The PDK used here is IHP SG13G2 with a modified .lib file: the timing, capacitance and power values were changed, while the .lef, .gds and wire RC files are unchanged. All results below are for the modified .lib, and differ from what the original PDK gives.

===== src/rtl/pc_unit.sv =====
// rtl/pc_unit.sv - registered program counter with redirect, trap and return-address stack
//
// Ports:
//   clk               in   clock, all state on rising edge
//   rst_n             in   asynchronous active-low reset
//   stall_i           in   hold PC, RAS and misalign flag this cycle
//   trap_i            in   force PC to TRAP_VECTOR (beats stall and redirect)
//   redirect_valid_i  in   apply redirect_mode_i this cycle
//   redirect_mode_i   in   00 branch, 01 jump-register, 10 call, 11 return
//   imm_i             in   signed byte offset for branch/call
//   target_i          in   absolute target for jump-register / empty-RAS return
//   pc_o              out  current PC (register)
//   pc_next_seq_o     out  pc_o + INSTR_BYTES (link value)
//   misalign_o        out  one-cycle pulse: last redirect target misaligned
//   ras_empty_o       out  RAS holds no entries
//   ras_full_o        out  RAS holds RAS_DEPTH entries
//   ras_overflow_o    out  sticky: a call pushed while the RAS was full

module pc_unit #(
  parameter int unsigned     XLEN         = 32,
  parameter logic [XLEN-1:0] RESET_VECTOR = '0,
  parameter logic [XLEN-1:0] TRAP_VECTOR  = XLEN'(32'h0000_0100),
  parameter int unsigned     INSTR_BYTES  = 4,
  parameter int unsigned     RAS_DEPTH    = 4
) (
  input  logic            clk,
  input  logic            rst_n,
  input  logic            stall_i,
  input  logic            trap_i,
  input  logic            redirect_valid_i,
  input  logic [1:0]      redirect_mode_i,
  input  logic [XLEN-1:0] imm_i,
  input  logic [XLEN-1:0] target_i,
  output logic [XLEN-1:0] pc_o,
  output logic [XLEN-1:0] pc_next_seq_o,
  output logic            misalign_o,
  output logic            ras_empty_o,
  output logic            ras_full_o,
  output logic            ras_overflow_o
);

  localparam int unsigned PTR_W = $clog2(RAS_DEPTH);
  localparam int unsigned CNT_W = PTR_W + 1;

  localparam logic [XLEN-1:0]  ONE        = XLEN'(1);
  localparam logic [XLEN-1:0]  STEP       = XLEN'(INSTR_BYTES);
  localparam logic [XLEN-1:0]  ALIGN_MASK = STEP - ONE;
  localparam logic [CNT_W-1:0] DEPTH_C    = CNT_W'(RAS_DEPTH);
  localparam logic [PTR_W-1:0] PTR_ONE    = PTR_W'(1);
  localparam logic [CNT_W-1:0] CNT_ONE    = CNT_W'(1);

  typedef enum logic [1:0] {
    MODE_BRANCH = 2'b00,
    MODE_JR     = 2'b01,
    MODE_CALL   = 2'b10,
    MODE_RET    = 2'b11
  } mode_e;

  // ---------------------------------------------------------------------------
  // State
  // ---------------------------------------------------------------------------
  logic [XLEN-1:0]  pc_q, pc_d;
  logic             misalign_q, misalign_d;
  logic             overflow_q, overflow_d;
  logic [PTR_W-1:0] ptr_q, ptr_d;      // next free slot; top entry is ptr_q-1
  logic [CNT_W-1:0] cnt_q, cnt_d;
  logic [XLEN-1:0]  ras_q [RAS_DEPTH];

  // ---------------------------------------------------------------------------
  // Datapath
  // ---------------------------------------------------------------------------
  logic [XLEN-1:0] pc_seq;
  logic [XLEN-1:0] rel_target;
  logic [XLEN-1:0] jr_target;
  logic [XLEN-1:0] ras_top;
  logic [XLEN-1:0] redirect_target;
  logic            ras_empty;
  logic            ras_full;
  logic            target_misaligned;
  logic            push_en;
  mode_e           mode;

  assign mode       = mode_e'(redirect_mode_i);
  assign pc_seq     = pc_q + STEP;
  assign rel_target = pc_q + imm_i;   // two's complement add, wraps silently
  assign jr_target  = target_i & ~ONE;
  assign ras_top    = ras_q[ptr_q - PTR_ONE];
  assign ras_empty  = (cnt_q == '0);
  assign ras_full   = (cnt_q == DEPTH_C);

  always_comb begin
    redirect_target = rel_target;
    unique case (mode)
      MODE_BRANCH: redirect_target = rel_target;
      MODE_JR:     redirect_target = jr_target;
      MODE_CALL:   redirect_target = rel_target;
      MODE_RET:    redirect_target = ras_empty ? jr_target : ras_top;
      default:     redirect_target = rel_target;
    endcase
  end

  // Alignment is checked on the final target, so jump-register and empty-RAS
  // returns are judged after bit0 has already been cleared.
  assign target_misaligned = |(redirect_target & ALIGN_MASK);

  // ---------------------------------------------------------------------------
  // Next-state selection: trap > stall > redirect > sequential
  // ---------------------------------------------------------------------------
  always_comb begin
    pc_d       = pc_q;
    misalign_d = misalign_q;
    overflow_d = overflow_q;
    ptr_d      = ptr_q;
    cnt_d      = cnt_q;
    push_en    = 1'b0;

    if (trap_i) begin
      pc_d       = TRAP_VECTOR;
      misalign_d = 1'b0;
    end else if (stall_i) begin
      // everything holds; a redirect offered under stall is dropped
      pc_d = pc_q;
    end else if (redirect_valid_i) begin
      pc_d       = target_misaligned ? TRAP_VECTOR : redirect_target;
      misalign_d = target_misaligned;

      // RAS side effects happen even when the target turns out misaligned
      if (mode == MODE_CALL) begin
        push_en = 1'b1;
        ptr_d   = ptr_q + PTR_ONE;
        if (ras_full) begin
          // oldest entry sits at ptr_q when full, so the write replaces it
          overflow_d = 1'b1;
        end else begin
          cnt_d = cnt_q + CNT_ONE;
        end
      end else if (mode == MODE_RET && !ras_empty) begin
        ptr_d = ptr_q - PTR_ONE;
        cnt_d = cnt_q - CNT_ONE;
      end
    end else begin
      pc_d       = pc_seq;
      misalign_d = 1'b0;
    end
  end

  // ---------------------------------------------------------------------------
  // Registers
  // ---------------------------------------------------------------------------
  always_ff @(posedge clk or negedge rst_n) begin
    if (!rst_n) begin
      pc_q       <= RESET_VECTOR;
      misalign_q <= 1'b0;
      overflow_q <= 1'b0;
      ptr_q      <= '0;
      cnt_q      <= '0;
    end else begin
      pc_q       <= pc_d;
      misalign_q <= misalign_d;
      overflow_q <= overflow_d;
      ptr_q      <= ptr_d;
      cnt_q      <= cnt_d;
    end
  end

  // Entry storage needs no reset: clearing the count makes old contents
  // unreachable.
  always_ff @(posedge clk) begin
    if (push_en) begin
      ras_q[ptr_q] <= pc_seq;
    end
  end

  // ---------------------------------------------------------------------------
  // Outputs
  // ---------------------------------------------------------------------------
  assign pc_o           = pc_q;
  assign pc_next_seq_o  = pc_seq;
  assign misalign_o     = misalign_q;
  assign ras_empty_o    = ras_empty;
  assign ras_full_o     = ras_full;
  assign ras_overflow_o = overflow_q;

endmodule


===== config.mk =====
export PLATFORM = ihp-sg13g2
export DESIGN_NAME = pc_unit
export DESIGN_NICKNAME = d
export VERILOG_FILES = /design/src/rtl/pc_unit.sv
export SDC_FILE = /design/constraint.sdc
export NUM_CORES = 1
export LEC_CHECK = 0
export ABC_CLOCK_PERIOD_IN_PS = 2700
export CORE_UTILIZATION = 55
export CTS_CLUSTER_SIZE = 8
export DETAILED_ROUTE_END_ITERATION = 8
export DONT_BUFFER_PORTS = 1
export LIB_FILES = /design/modified/sg13g2_stdcell_typ_1p20V_25C.lib
export PLACE_DENSITY = 0.73
export SLEW_MARGIN = 20
export SYNTH_ARGS = -nofsm -noshare
export SYNTH_HDL_FRONTEND = slang
export SYNTH_SLANG_ARGS = --single-unit

===== constraint.sdc =====
create_clock -name clk -period 2.7 [get_ports clk]
set_clock_uncertainty 0.15 [all_clocks]
set_input_delay 0.405 -clock clk [delete_from_list [all_inputs] [get_ports clk]]
set_output_delay 0.405 -clock clk [all_outputs]
set_load 0.005 [all_outputs]

===== ihp-sg13g2_excerpts/config.mk =====
# Excerpt of ihp-sg13g2/config.mk
# The design's config.mk overrides what is set with ?=.
export DONT_USE_CELLS += \
sg13g2_lgcp_1 \
sg13g2_sighold \
sg13g2_slgcp_1 \
sg13g2_dfrbp_2
export MIN_ROUTING_LAYER    ?= Metal2
export MAX_ROUTING_LAYER    ?= Metal5

===== ihp-sg13g2_excerpts/tech.lef =====
# Excerpt of ihp-sg13g2/lef/sg13g2_tech.lef
LAYER Metal1
  TYPE ROUTING ;
  DIRECTION HORIZONTAL ;
  PITCH 0.42 ;
  WIDTH 0.16 ;
END Metal1
LAYER Metal2
  TYPE ROUTING ;
  DIRECTION VERTICAL ;
  PITCH 0.48 ;
  WIDTH 0.20 ;
END Metal2
LAYER Metal3
  TYPE ROUTING ;
  DIRECTION HORIZONTAL ;
  PITCH 0.42 ;
  WIDTH 0.20 ;
END Metal3
LAYER Metal4
  TYPE ROUTING ;
  DIRECTION VERTICAL ;
  PITCH 0.48 ;
  WIDTH 0.20 ;
END Metal4
LAYER Metal5
  TYPE ROUTING ;
  DIRECTION HORIZONTAL ;
  PITCH 0.42 ;
  WIDTH 0.20 ;
END Metal5
# Excerpt of ihp-sg13g2/lef/sg13g2_stdcell.lef
SITE CoreSite
  CLASS CORE ;
  SIZE 0.48 BY 3.78 ;
END CoreSite

===== ihp-sg13g2_excerpts/setRC.tcl =====
# Excerpt of ihp-sg13g2/setRC.tcl
# kohm/um and pF/um, for estimates until the routed wires are extracted.
set_layer_rc -layer Metal2 -resistance 2.53519E-03 -capacitance 1.69121E-04
set_layer_rc -layer Metal3 -resistance 1.54329E-03 -capacitance 1.82832E-04
set_layer_rc -layer Metal4 -resistance 6.31424E-04 -capacitance 1.66454E-04
set_layer_rc -layer Metal5 -resistance 6.84051E-04 -capacitance 8.57431E-05
set_wire_rc -signal -resistance 2.07259E-03 -capacitance 1.73072E-04
set_wire_rc -clock -resistance 2.48603E-03 -capacitance 1.44812E-04

===== ihp-sg13g2_excerpts/modified/cells.lib =====
/* modified .lib: these are not the original PDK's values */
/* Excerpt of the modified library that the flow read. Cells: for some kinds of gate, the type with
   the most total area after synthesis of the first run. It also covers part of the worst setup path
   after layout of the first run. Delay tables are given for some arcs of that path, cut to the rows
   and columns near its slews and loads. The other tables are samples, cut to their first index
   points. Other cells, attributes and tables are omitted. */
/* /design/modified/sg13g2_stdcell_typ_1p20V_25C.lib (modified) */
library (sg13g2_stdcell_typ_1p20V_25C) {
  delay_model : table_lookup;
  capacitive_load_unit (1,pf);
  leakage_power_unit : "1pW";
  time_unit : "1ns";
  voltage_unit : "1V";
  nom_voltage : 1.2;
  power_lut_template (POWER_7x7ds1) {
    variable_1 : input_transition_time;
    variable_2 : total_output_net_capacitance;
  }
  lu_table_template (TIMING_DELAY_7x7ds1) {
    variable_1 : input_net_transition;
    variable_2 : total_output_net_capacitance;
  }
  power_lut_template (passive_POWER_7x1ds1) {
    variable_1 : input_transition_time;
  }
  cell (sg13g2_a21oi_1) {
    area : 9.072;
    cell_leakage_power : 136.228;
    pin (Y) {
      direction : "output";
      function : "!((A1*A2)+B1)";
      max_capacitance : 0.3;
      timing () {
        related_pin : "A1";
        timing_sense : negative_unate;
        timing_type : combinational;
        cell_rise (TIMING_DELAY_7x7ds1) {
          index_1 ("0.0186, 0.0966");
          index_2 ("0.001, 0.0234, 0.039");
          values ( \
            "0.0440956, 0.167981, 0.252612", \
            "0.0682889, 0.198492, 0.283522" \
          );
        }
      }
    }
    pin (A1) {
      direction : "input";
      capacitance : 0.00298378;
    }
    pin (A2) {
      direction : "input";
      capacitance : 0.003019;
    }
    pin (B1) {
      direction : "input";
      capacitance : 0.00284951;
    }
  }
  cell (sg13g2_and2_1) {
    area : 9.072;
    cell_leakage_power : 110.088;
    pin (X) {
      direction : "output";
      function : "(A*B)";
      max_capacitance : 0.3;
    }
    pin (A) {
      direction : "input";
      capacitance : 0.00205947;
    }
    pin (B) {
      direction : "input";
      capacitance : 0.00205426;
    }
  }
  cell (sg13g2_and4_1) {
    area : 14.5152;
    pin (X) {
      direction : "output";
      function : "(A*B*C*D)";
      max_capacitance : 0.3;
      timing () {
        related_pin : "D";
        timing_sense : positive_unate;
        timing_type : combinational;
        cell_rise (TIMING_DELAY_7x7ds1) {
          index_1 ("0.0186, 0.0966");
          index_2 ("0.001, 0.0234");
          values ( \
            "0.163413, 0.260343", \
            "0.196114, 0.293492" \
          );
        }
      }
    }
    pin (A) {
      direction : "input";
      capacitance : 0.00191951;
    }
    pin (B) {
      direction : "input";
      capacitance : 0.00202159;
    }
    pin (C) {
      direction : "input";
      capacitance : 0.00201786;
    }
    pin (D) {
      direction : "input";
      capacitance : 0.00202431;
    }
  }
  cell (sg13g2_buf_1) {
    area : 7.2576;
    cell_leakage_power : 153.341;
    pin (X) {
      direction : "output";
      function : "A";
      max_capacitance : 0.3;
      timing () {
        related_pin : "A";
        timing_sense : positive_unate;
        timing_type : combinational;
        cell_rise (TIMING_DELAY_7x7ds1) {
          index_1 ("0.0186, 0.0966");
          index_2 ("0.001, 0.0234, 0.039");
          values ( \
            "0.0656052, 0.152216, 0.209736", \
            "0.109526, 0.196981, 0.254595" \
          );
        }
      }
    }
    pin (A) {
      direction : "input";
      capacitance : 0.00230866;
    }
  }
  cell (sg13g2_dfrbpq_1) {
    area : 48.9888;
    cell_leakage_power : 678.986;
    pin (Q) {
      direction : "output";
      function : "IQ";
      max_capacitance : 0.3;
    }
    pin (CLK) {
      direction : "input";
      capacitance : 0.00246502;
      internal_power () {
        rise_power (passive_POWER_7x1ds1) {
          index_1 ("0.0186, 0.0966, 0.174");
          values ( \
            "0.00706995, 0.00682272, 0.00683962" \
          );
        }
      }
    }
    pin (D) {
      direction : "input";
      capacitance : 0.00126346;
    }
    pin (RESET_B) {
      direction : "input";
      capacitance : 0.00452713;
    }
    ff (IQ,IQN) {
      clear : "RESET_B'";
      clocked_on : "CLK";
      next_state : "D";
    }
  }
  cell (sg13g2_dfrbpq_2) {
    area : 50.8032;
    pin (Q) {
      direction : "output";
      function : "IQ";
      max_capacitance : 0.6;
      timing () {
        related_pin : "CLK";
        timing_sense : non_unate;
        timing_type : rising_edge;
        cell_rise (TIMING_DELAY_7x7ds1) {
          index_1 ("0.0186, 0.0966");
          index_2 ("0.001, 0.0468");
          values ( \
            "0.16078, 0.229675", \
            "0.196827, 0.265714" \
          );
        }
      }
    }
    pin (CLK) {
      direction : "input";
      capacitance : 0.00247336;
    }
    pin (D) {
      direction : "input";
      capacitance : 0.00126672;
    }
    pin (RESET_B) {
      direction : "input";
      capacitance : 0.00456634;
    }
    ff (IQ,IQN) {
      clear : "RESET_B'";
      clocked_on : "CLK";
      next_state : "D";
    }
  }
  cell (sg13g2_inv_1) {
    area : 5.4432;
    cell_leakage_power : 45.9923;
    pin (Y) {
      direction : "output";
      function : "!(A)";
      max_capacitance : 0.3;
    }
    pin (A) {
      direction : "input";
      capacitance : 0.00298215;
    }
  }
  cell (sg13g2_inv_2) {
    area : 7.2576;
    pin (Y) {
      direction : "output";
      function : "!(A)";
      max_capacitance : 0.6;
      timing () {
        related_pin : "A";
        timing_sense : negative_unate;
        timing_type : combinational;
        cell_fall (TIMING_DELAY_7x7ds1) {
          index_1 ("0.0186, 0.0966, 0.174, 0.3294");
          index_2 ("0.001, 0.0468");
          values ( \
            "0.0261272, 0.108217", \
            "0.0516693, 0.177046", \
            "0.0648729, 0.228297", \
            "0.0814385, 0.304833" \
          );
        }
      }
    }
    pin (A) {
      direction : "input";
      capacitance : 0.00590188;
    }
  }
  cell (sg13g2_mux4_1) {
    area : 38.1024;
    cell_leakage_power : 478.924;
    pin (X) {
      direction : "output";
      function : "(A0*(!S0*!S1))+(A1*(S0*!S1))+(A2*(!S0*S1))+(A3*(S0*S1))";
      max_capacitance : 0.3;
      timing () {
        related_pin : "A0";
        timing_sense : positive_unate;
        timing_type : combinational;
        cell_rise (TIMING_DELAY_7x7ds1) {
          index_1 ("0.0186, 0.0966");
          index_2 ("0.001, 0.0234");
          values ( \
            "0.130618, 0.206316", \
            "0.161924, 0.23775" \
          );
        }
      }
      internal_power () {
        related_pin : "S1";
        rise_power (POWER_7x7ds1) {
          index_1 ("0.0186, 0.0966");
          index_2 ("0.001, 0.0234, 0.039");
          values ( \
            "0.00527989, 0.00549233, 0.00552477", \
            "0.00548821, 0.00574551, 0.00576241" \
          );
        }
      }
    }
    pin (A0) {
      direction : "input";
      capacitance : 0.0026711;
    }
    pin (A1) {
      direction : "input";
      capacitance : 0.00264935;
    }
    pin (A2) {
      direction : "input";
      capacitance : 0.00266981;
    }
    pin (A3) {
      direction : "input";
      capacitance : 0.0027291;
    }
    pin (S0) {
      direction : "input";
      capacitance : 0.00791883;
    }
    pin (S1) {
      direction : "input";
      capacitance : 0.00481733;
    }
  }
  cell (sg13g2_nand2_1) {
    area : 7.2576;
    cell_leakage_power : 62.5591;
    pin (Y) {
      direction : "output";
      function : "!(A*B)";
      max_capacitance : 0.3;
    }
    pin (A) {
      direction : "input";
      capacitance : 0.00291479;
    }
    pin (B) {
      direction : "input";
      capacitance : 0.0030079;
    }
  }
  cell (sg13g2_nand2_2) {
    area : 10.8864;
    pin (Y) {
      direction : "output";
      function : "!(A*B)";
      max_capacitance : 0.6;
      timing () {
        related_pin : "A";
        timing_sense : negative_unate;
        timing_type : combinational;
        cell_fall (TIMING_DELAY_7x7ds1) {
          index_1 ("0.0186, 0.0966");
          index_2 ("0.001, 0.0468");
          values ( \
            "0.0308125, 0.142621", \
            "0.0540173, 0.188572" \
          );
        }
      }
    }
    pin (A) {
      direction : "input";
      capacitance : 0.00564754;
    }
    pin (B) {
      direction : "input";
      capacitance : 0.00577026;
    }
  }
  cell (sg13g2_nor2_1) {
    area : 7.2576;
    cell_leakage_power : 119.41;
    pin (Y) {
      direction : "output";
      function : "!(A+B)";
      max_capacitance : 0.3;
    }
    pin (A) {
      direction : "input";
      capacitance : 0.00279743;
    }
    pin (B) {
      direction : "input";
      capacitance : 0.00268554;
    }
  }
  cell (sg13g2_nor2_2) {
    area : 10.8864;
    pin (Y) {
      direction : "output";
      function : "!(A+B)";
      max_capacitance : 0.3;
      timing () {
        related_pin : "A";
        timing_sense : negative_unate;
        timing_type : combinational;
        cell_rise (TIMING_DELAY_7x7ds1) {
          index_1 ("0.174, 0.3294");
          index_2 ("0.001, 0.0234");
          values ( \
            "0.0760822, 0.163945", \
            "0.0904141, 0.202453" \
          );
        }
      }
    }
    pin (A) {
      direction : "input";
      capacitance : 0.00533905;
    }
    pin (B) {
      direction : "input";
      capacitance : 0.00515597;
    }
  }
  cell (sg13g2_o21ai_1) {
    area : 9.072;
    cell_leakage_power : 131.706;
    pin (Y) {
      direction : "output";
      function : "!((A1+A2)*B1)";
      max_capacitance : 0.3;
      timing () {
        related_pin : "A1";
        timing_sense : negative_unate;
        timing_type : combinational;
        cell_rise (TIMING_DELAY_7x7ds1) {
          index_1 ("0.0186, 0.0966, 0.174");
          index_2 ("0.001, 0.0234, 0.039");
          values ( \
            "0.102267, 0.342149, 0.506406", \
            "0.145883, 0.391729, 0.556418", \
            "0.174243, 0.43416, 0.599452" \
          );
        }
      }
      internal_power () {
        related_pin : "B1";
        rise_power (POWER_7x7ds1) {
          index_1 ("0.0186, 0.0966, 0.174");
          index_2 ("0.001, 0.0234, 0.039");
          values ( \
            "0.00214041, 0.00278949, 0.00277986", \
            "0.00194658, 0.00249118, 0.00254044", \
            "0.00213398, 0.00230836, 0.00248069" \
          );
        }
      }
    }
    pin (A1) {
      direction : "input";
      capacitance : 0.0034727;
    }
    pin (A2) {
      direction : "input";
      capacitance : 0.00344082;
    }
    pin (B1) {
      direction : "input";
      capacitance : 0.00330592;
    }
  }
  cell (sg13g2_or3_1) {
    area : 12.7008;
    cell_leakage_power : 145.088;
    pin (X) {
      direction : "output";
      function : "(A+B+C)";
      max_capacitance : 0.3;
      timing () {
        related_pin : "A";
        timing_sense : positive_unate;
        timing_type : combinational;
        cell_rise (TIMING_DELAY_7x7ds1) {
          index_1 ("0.0186, 0.0966, 0.174");
          index_2 ("0.001, 0.0234, 0.039");
          values ( \
            "0.0923157, 0.189042, 0.251547", \
            "0.150782, 0.248072, 0.31052", \
            "0.190532, 0.289383, 0.351777" \
          );
        }
      }
    }
    pin (A) {
      direction : "input";
      capacitance : 0.00246452;
    }
    pin (B) {
      direction : "input";
      capacitance : 0.00240125;
    }
    pin (C) {
      direction : "input";
      capacitance : 0.00228293;
    }
  }
  cell (sg13g2_tiehi) {
    area : 7.2576;
    cell_leakage_power : 72.002;
    pin (L_HI) {
      direction : "output";
      function : "1";
    }
  }
  cell (sg13g2_xnor2_1) {
    area : 14.5152;
    cell_leakage_power : 206.453;
    pin (Y) {
      direction : "output";
      function : "!(A^B)";
      max_capacitance : 0.3;
      timing () {
        related_pin : "A";
        timing_sense : non_unate;
        timing_type : combinational;
        cell_rise (TIMING_DELAY_7x7ds1) {
          index_1 ("0.0186, 0.0966, 0.174");
          index_2 ("0.001, 0.0234, 0.039");
          values ( \
            "0.0467806, 0.160317, 0.237658", \
            "0.0704665, 0.187981, 0.265636", \
            "0.0851806, 0.211876, 0.290201" \
          );
        }
      }
    }
    pin (A) {
      direction : "input";
      capacitance : 0.00567801;
    }
    pin (B) {
      direction : "input";
      capacitance : 0.00513919;
    }
  }
}

The following results are with the modified .lib, not the original.
=== Cells and area after synthesis of the first run, for the excerpt's cell types ===
{| class="wikitable"
|+ Instances and area
! cell !! count !! area of all instances (sq um)
|-
| dfrbpq_1 || 157 || 7691.2
|-
| mux4_1 || 30 || 1143.1
|-
| o21ai_1 || 126 || 1143.1
|-
| a21oi_1 || 97 || 880.0
|-
| xnor2_1 || 58 || 841.9
|-
| nor2_1 || 115 || 834.6
|-
| nand2_1 || 108 || 783.8
|-
| buf_1 || 100 || 725.8
|-
| inv_1 || 54 || 293.9
|-
| and2_1 || 24 || 217.7
|-
| or3_1 || 7 || 88.9
|-
| and4_1 || 5 || 72.6
|-
| nor2_2 || 1 || 10.9
|-
| tiehi || 1 || 7.3
|-
| other types (21) || 280 || 3576.8
|-
| total || 1163 || 18311.5
|}

=== Worst setup path after layout of the first run, arc by arc ===
With extracted wires. A load is pins plus wire; the timer also models wire resistance, so a delay can differ from the table's value at that load.

* Kind: flip-flop to output port
* Clock arrival at the launching flip-flop: 0.5162 ns

{| class="wikitable"
|+ Arc by arc
! cell !! arc !! edge in and out !! wire delay to the input (ns) !! slew at the input (ns) !! fanout !! output load (pF) !! cell delay (ns)
|-
| dfrbpq_2 || CLK to Q || rise to rise || 0.0000 || 0.0342 || 6 || 0.0319 || 0.2142
|-
| and4_1 || D to X || rise to rise || 0.0002 || 0.0724 || 3 || 0.0114 || 0.2313
|-
| nand4_1 || D to Y || rise to fall || 0.0001 || 0.0812 || 2 || 0.0146 || 0.2362
|-
| nor4_2 || C to Y || fall to rise || 0.0003 || 0.2208 || 2 || 0.0167 || 0.2436
|-
| nand4_1 || C to Y || rise to fall || 0.0004 || 0.2148 || 2 || 0.0129 || 0.2593
|-
| nor2_2 || A to Y || fall to rise || 0.0002 || 0.2092 || 3 || 0.0126 || 0.1275
|-
| buf_1 || A to X || rise to rise || 0.0001 || 0.0888 || 1 || 0.0082 || 0.1330
|-
| nand2_2 || A to Y || rise to fall || 0.0001 || 0.0578 || 1 || 0.0080 || 0.0612
|-
| xnor2_1 || A to Y || fall to rise || 0.0001 || 0.0470 || 2 || 0.0117 || 0.1102
|-
| inv_2 || A to Y || rise to fall || 0.0001 || 0.1249 || 2 || 0.0181 || 0.1083
|}

* Arrival: 2.2429 ns
* Data required time: 2.1450 ns
* Slack: -0.0979 ns

The following results are with the modified .lib, not the original.
==> results of run 1 <==
==> power by group through the flow <==
stage	clock network, W	logic [W]	registers, W
floorplan	0	0.00117	0.00258
global placement	0	0.00138	0.00267
detailed placement	0	0.00141	0.00269
CTS	0.00284	0.00146	0.00267
global route	0.00296	0.00161	0.00271
finish	0.00284	0.00149	0.00267
==> routing by layer <==
layer   vias up  part of all wire, %  global-route usage [%]
Metal5        -                    0                       0
Metal4        0                  6.1                   0.642
Metal3      353                   45                    18.7
Metal2     4255                   49                    28.6
Metal1     4539                    -                       -
==> Yosys cell counts, drive strengths merged (13+ instances only) <==
library cell	n
nor3	34
a21oi	97
inv	54
nor2	116
a21o	17
dfrbpq	157
nor4	13
buf	114
xnor2	58
nand2	108
a221oi	19
a22oi	32
mux4	30
mux2	54
nand3	24
and2	24
xor2	22
o21ai	126
==> logic make-up after synthesis <==
kind of cell | after synthesis
AND/OR/NAND/NOR | 381
AO/OA/AOI/OAI | 291
buffers and inverters | 168
flip-flops | 157
multiplexers | 84
XOR/XNOR | 80
other | 2
==> flip-flops by register name (all words and copies together) (netlist names) <==
register,cells
misalign_o,1
ras_q,120
ras_overflow_o,1
pc_o,30
cnt_q,3
ptr_q,2
==> worst reg2reg max path, stage delays in order (launching register included) <==
cell	delay, ns
dfrbpq_1	0.25
buf_1	0.28
nor2_1	0.13
o21ai_1	0.20
a21o_1	0.14
a21oi_1	0.17
nor2b_1	0.19
nor4_1	0.12
nor3_2	0.19
buf_1	0.22
xnor2_1	0.08
o21ai_1	0.17
a22oi_1	0.09
==> final cells by class <==
type                            count  area (sq um)  area share, %
Multi-Input combinational cell    836          9420           44.1
Timing Repair Buffer              174          1490           6.96
Clock buffer                       52          1530           7.17
Tie cell                          124           900           4.22
Inverter                           54           312           1.46
Sequential cell                   157          7700           36.1
==> path summary, 6_finish.rpt <==
path / endpoint / slack, ns / cells after the start
max: pc_next_seq_o[29] / -0.1 / 9
min: pc_o[17] / -0.02 / 3
min reg2reg: ras_q[0][17] / 0.14 / 2
min in group asynchronous: ptr_q[0] / 0.69 / 2
max reg2reg: pc_o[29] / 0.20 / 12
max in group asynchronous: pc_o[7] / 0.90 / 4
==> timing repair <==
item,4_1_cts,5_1_grt
resized for setup,17,18
pin swaps,9,13
setup buffers,17,15
hold endpoints to repair,58,0
endpoints found under the setup margin,18,24
hold buffers,17,0
==> through the flow <==
stage,TNS [ns],cell area [sq um]
floorplan,0,19200
global placement,0,19200
detailed placement,0,19200
CTS,-0.263,21100
global route,-1.73,21400
finish,-0.225,21400
==> run metrics, run 1 <==
clock share of power=40.6%; Internal=between 0.005 and 0.006 W; fmax=~360 MHz; Sink Count=about 160; Routed WL=around 43000 um; Yosys top cell area share=a little over two fifths; Clock Latency Late Sink=about 0.53 ns; Reg-to-Reg Start=pc_o[13]; die area=approximately 47000 sq um; instance count of the mapped netlist=between 1000 and 1500; crit path cell chain=and4_1 -> nand4_1 -> nor4_2 -> nand4_1 -> nor2_2 -> buf_1 -> nand2_2 -> xnor2_1 -> inv_2; Final Slew Violations=0; initial antenna violation count=0; largest family of logic cells by synthesized area=simple AND/OR/NAND/NOR gates; htree depth=5; post-synthesis mux area share=11.6%; drt pass-1 iters=5; TritonCTS buffer count=just under 50; CTS root buffer=buf_8; fin util=between 60 and 70%; Clock Pin Slew Worst Setup and Hold Paths=approximately 0.030 ns; Metal2 Wirelength=about 21000 um; Comb power frac=a little over a fifth; Worst EP required=2.14 ns; Metal3 routed WL=19100 um; max-cap violations=0; PortBufs=0; Net Sw Frac=between 20% and 30%; startpoint types=flop; Worst EP arrival=around 2.2 ns; IO Count=roughly 140; Netlist cell types=35; Worst setup startpoint=pc_o[5]; delay of the slowest critical-path stage=0.26 ns; relative slew slack=between 80 and 90%; Seq/Total Area, Yosys=between 40% and 50%; DR WL/cell=30.5 um; CTS tree=done; Area Growth Syn to Fin=16.6%; routed via count=approximately 9100; net switching power figure=between 0.0015 and 0.002 W; fill count=between 1500 and 2000; Crit path max-delay family=simple AND/OR/NAND/NOR gates; post-synthesis xor/xnor area fraction=about 6.3%; endpoints failing hold=1; die height=roughly 220 um; Reg power frac=38.2%; maximum vdd drop=10.7 mV; ant diodes=0; worst min-delay path class=in2reg; largest net degree at the start of global routing=44; commonest non-fill, non-tap cell in the layout=dfrbpq_1; Buf/Inv on CP=2; cell taking the most area after synthesis=dfrbpq_1; global route overflow=0; Tcrit/Tclk final=104%; hold path start=redirect_mode_i[0]; simple-gate portion of the synthesized area=between 10% and 20%; Die Width=217 um; worst-path fanout max=6; RePlAce Congestion=between 0.5 and 0.6; HPWL Detailed=31600 um; Mapped Area=around 18000 sq um; Metal4 Routed Length=around 2600 um; Layout Nets=around 1500; commonest non-fill, non-tap cells in the layout=dfrbpq_1 (151), buf_1 (141), o21ai_1 (126); first-pass GRT wire length=~64000 um; Worst Hold Margin=-0.0211 ns; post-route minimum period=2.80 ns; Synth warnings=1; pins over their fanout limit=1; P per Cell Area=328 nW/um^2; vias in the first global route=around 9000; CP max-delay cell=nand4_1; placed cell count=about 1300; measured slew at the worst slew-check pin=around 0.5 ns; compound-gate portion of the synthesized area=around 16%; #FFs+latches synth=approximately 160; Placement Setup Slack=0.109 ns; drt via density=roughly 6.5; crit path capture type=output port; ranking of synthesized cells by area=dfrbpq_1 (42%), mux4_1 (6.2%), o21ai_1 (6.2%); RSZ-0062 raised after global routing=yes; ys flop type=dfrbpq_1; Power Total=between 0.006 and 0.007 W; Worst Setup Slack, final=-0.0979 ns; ANT nets after route=0; share of layout cells above drive strength 1=under 10%; Max clock buf depth=3; DRT iter0 DRCs=around 600; failing checks=negative hold slack, max-fanout violations, negative setup slack; Tot GR Track Use=approximately an eighth; Initial Utilization=between 50% and 60%; Remaining DRCs=0; Tap Count=0; leak pwr=997 nW; std cell rows=47; WS Path Type=reg2out; final setup violation count=5; Core Area=32300 sq um; Post-Syn Area per Cell=approximately 16 sq um; CP dominant cell by count=nand4_1; Layout Cells excl Fill=~1400; status=finished with violations
(Power assumes the default switching activity.)
==> run 2: changes to the inputs <==
- MAX_ROUTING_LAYER: default -> Metal4
The following results are with the modified .lib, not the original.
==> run metrics, run 2 (synthesis gave the netlist of run 1 again) <==
Routed WL=about 43000 um; maximum vdd drop=around 11 mV; Final Slew Violations=0; die area=about 47000 sq um; Initial Utilization=between 50% and 60%; P per Cell Area=327 nW/um^2; endpoints failing hold=4; measured slew at the worst slew-check pin=0.500 ns; global route overflow=0; std cell rows=between 40 and 50; first-pass GRT wire length=approximately 64000 um; IO Count=roughly 140; post-route minimum period=between 2 and 3 ns; relative slew slack=about 80%; Worst Hold Margin=-0.0430 ns; Most flops, register=ras_q; delay of the slowest critical-path stage=0.26 ns; commonest non-fill, non-tap cells in the layout=dfrbpq_1 (151), buf_1 (145), o21ai_1 (126); destination of the worst hold path=pc_o[17]; RePlAce Congestion=between 0.6 and 0.7; max-cap violations=0; max FFs per register=120; final setup violation count=9; WS Path Type=reg2out; DP Area=approximately 19000 sq um; reg-to-reg endpoint=pc_o[29]; Reg-to-Reg Start=pc_o[13]; initial antenna violation count=0; Clock Pin Slew Worst Setup and Hold Paths=approximately 0.04 ns; CTS root buffer=buf_8; commonest non-fill, non-tap cell in the layout=dfrbpq_1; startpoint types=flop; Metal2 Wirelength=21500 um; crit path capture type=output port; Metal3 routed WL=between 15000 and 20000 um; Core Area=between 30000 and 40000 sq um; pins over their fanout limit=1; routed via count=just over 9000; drt pass-1 iters=6; status=finished with violations; failing checks=negative hold slack, max-fanout violations, negative setup slack; Worst Setup Slack, final=-0.148 ns; largest net degree at the start of global routing=between 40 and 50; fill count=1586; WHS Path Cells=3; Clock Latency Late Sink=roughly 0.53 ns; Layout Nets=approximately 1500; highest metal used=Metal4; PortBufs=0; Die Width=217 um; HPWL Detailed=about 32000 um; DRT iter0 DRCs=between 600 and 700; ant diodes=0; hold path start=redirect_mode_i[0]; register-to-register setup slack=roughly 0.15 ns; Tap Count=0; worst min-delay path class=in2reg; share of layout cells above drive strength 1=slightly above 7%; die height=approximately 220 um; vias in the first global route=roughly 9100; Placement Setup Slack=roughly 0.11 ns; crit path cell chain=and4_1 -> nand4_1 -> nor4_2 -> nand4_1 -> nor2_2 -> buf_1 -> nand2_2 -> xnor2_1 -> inv_2; Area Growth Syn to Fin=16.9%; leak pwr=996 nW; drt via density=roughly 6.5; Reg2Reg Depth=12; CP max-delay cell=nand4_1; htree depth=5; Sink Count=roughly 160; Worst EP required=2.14 ns; ANT nets after route=0; Tot GR Track Use=around 16%; RSZ-0062 raised after global routing=yes; worst-path fanout max=6; TritonCTS buffer count=just under 50; CTS tree=done; Max clock buf depth=3; Remaining DRCs=0; final instance area=between 20000 and 25000 sq um; Metal4 Routed Length=roughly 2200 um; Worst EP arrival=between 2 and 2.5 ns; CP dominant cell by count=nand4_1; DR WL/cell=~30 um; fmax=351 MHz; Tcrit/Tclk final=105%
## run 2: cell count changes in the layout (fill, tap and decap cells not counted), sizes merged
cell  previous run  this run
buf            209       214
## run 2: critical path: cells and delay by family (launching register included)
family,cells,cell delay [ns]
flops,1,0.21
simple gates,6,1.19
xor+xnor,1,0.11
buf+inv,2,0.24
## run 2: how the worst max path moves through the flow
stage / startpoint / to / slack [ns] / depth (start not counted)
after global placement: imm_i[3] / pc_o[30] / 0.13 / 12
after global routing: pc_o[5] / pc_next_seq_o[29] / -0.25 / 9
after CTS: pc_o[5] / pc_next_seq_o[27] / -0.08 / 8
after floorplan: pc_o[3] / pc_o[31] / 0.23 / 13
after detailed placement: imm_i[3] / pc_o[30] / 0.11 / 12
final: pc_o[5] / pc_next_seq_o[29] / -0.15 / 9
## run 2: area by class of cell
cell class	instances	area [sq um]	area share, %
Multi-Input combinational cell	836	9430	44.0
Sequential cell	157	7700	36.0
Clock buffer	52	1530	7.16
Timing Repair Buffer	179	1530	7.15
Tie cell	124	900	4.21
Inverter	54	312	1.46
## run 2: metal layers
layer   up-vias  global-route usage [%]
Metal1     4550                       -
Metal2     4287                    28.6
Metal3      345                    18.7
Metal4        0                   0.577
Metal5        -                       -
## run 2: stage by stage
| stage | setup TNS (ns) | cells | hold WS (ns) | utilization, % | power (W) |
|---|---|---|---|---|---|
| after floorplan | 0 | 1285 | 0.109 | - | 0.00375 |
| after global placement | 0 | 1289 | 0.130 | 59.3 | 0.00405 |
| after detailed placement | 0 | 1289 | 0.131 | 59.3 | 0.00410 |
| after CTS | -0.263 | 1375 | 0.00230 | 65.4 | 0.00697 |
| after global routing | -1.92 | 1402 | 0.0126 | 66.2 | 0.00729 |
| final | -0.536 | 1402 | -0.0430 | 66.2 | 0.00700 |
## run 2: what timing repair did
action / 4_1_cts / 5_1_grt
endpoints found under the hold margin: 58 / 0
pin swaps: 9 / 15
resized for setup: 17 / 21
hold buffers: 17 / 0
setup endpoints to repair: 18 / 24
setup buffers: 17 / 20
## run 2: where the power goes
part | internal (W) | switching, W
Sequential | 0.00245 | 0.000215
Combinational | 0.000748 | 0.000739
Clock | 0.00205 | 0.000787
Total | 0.00526 | 0.00174
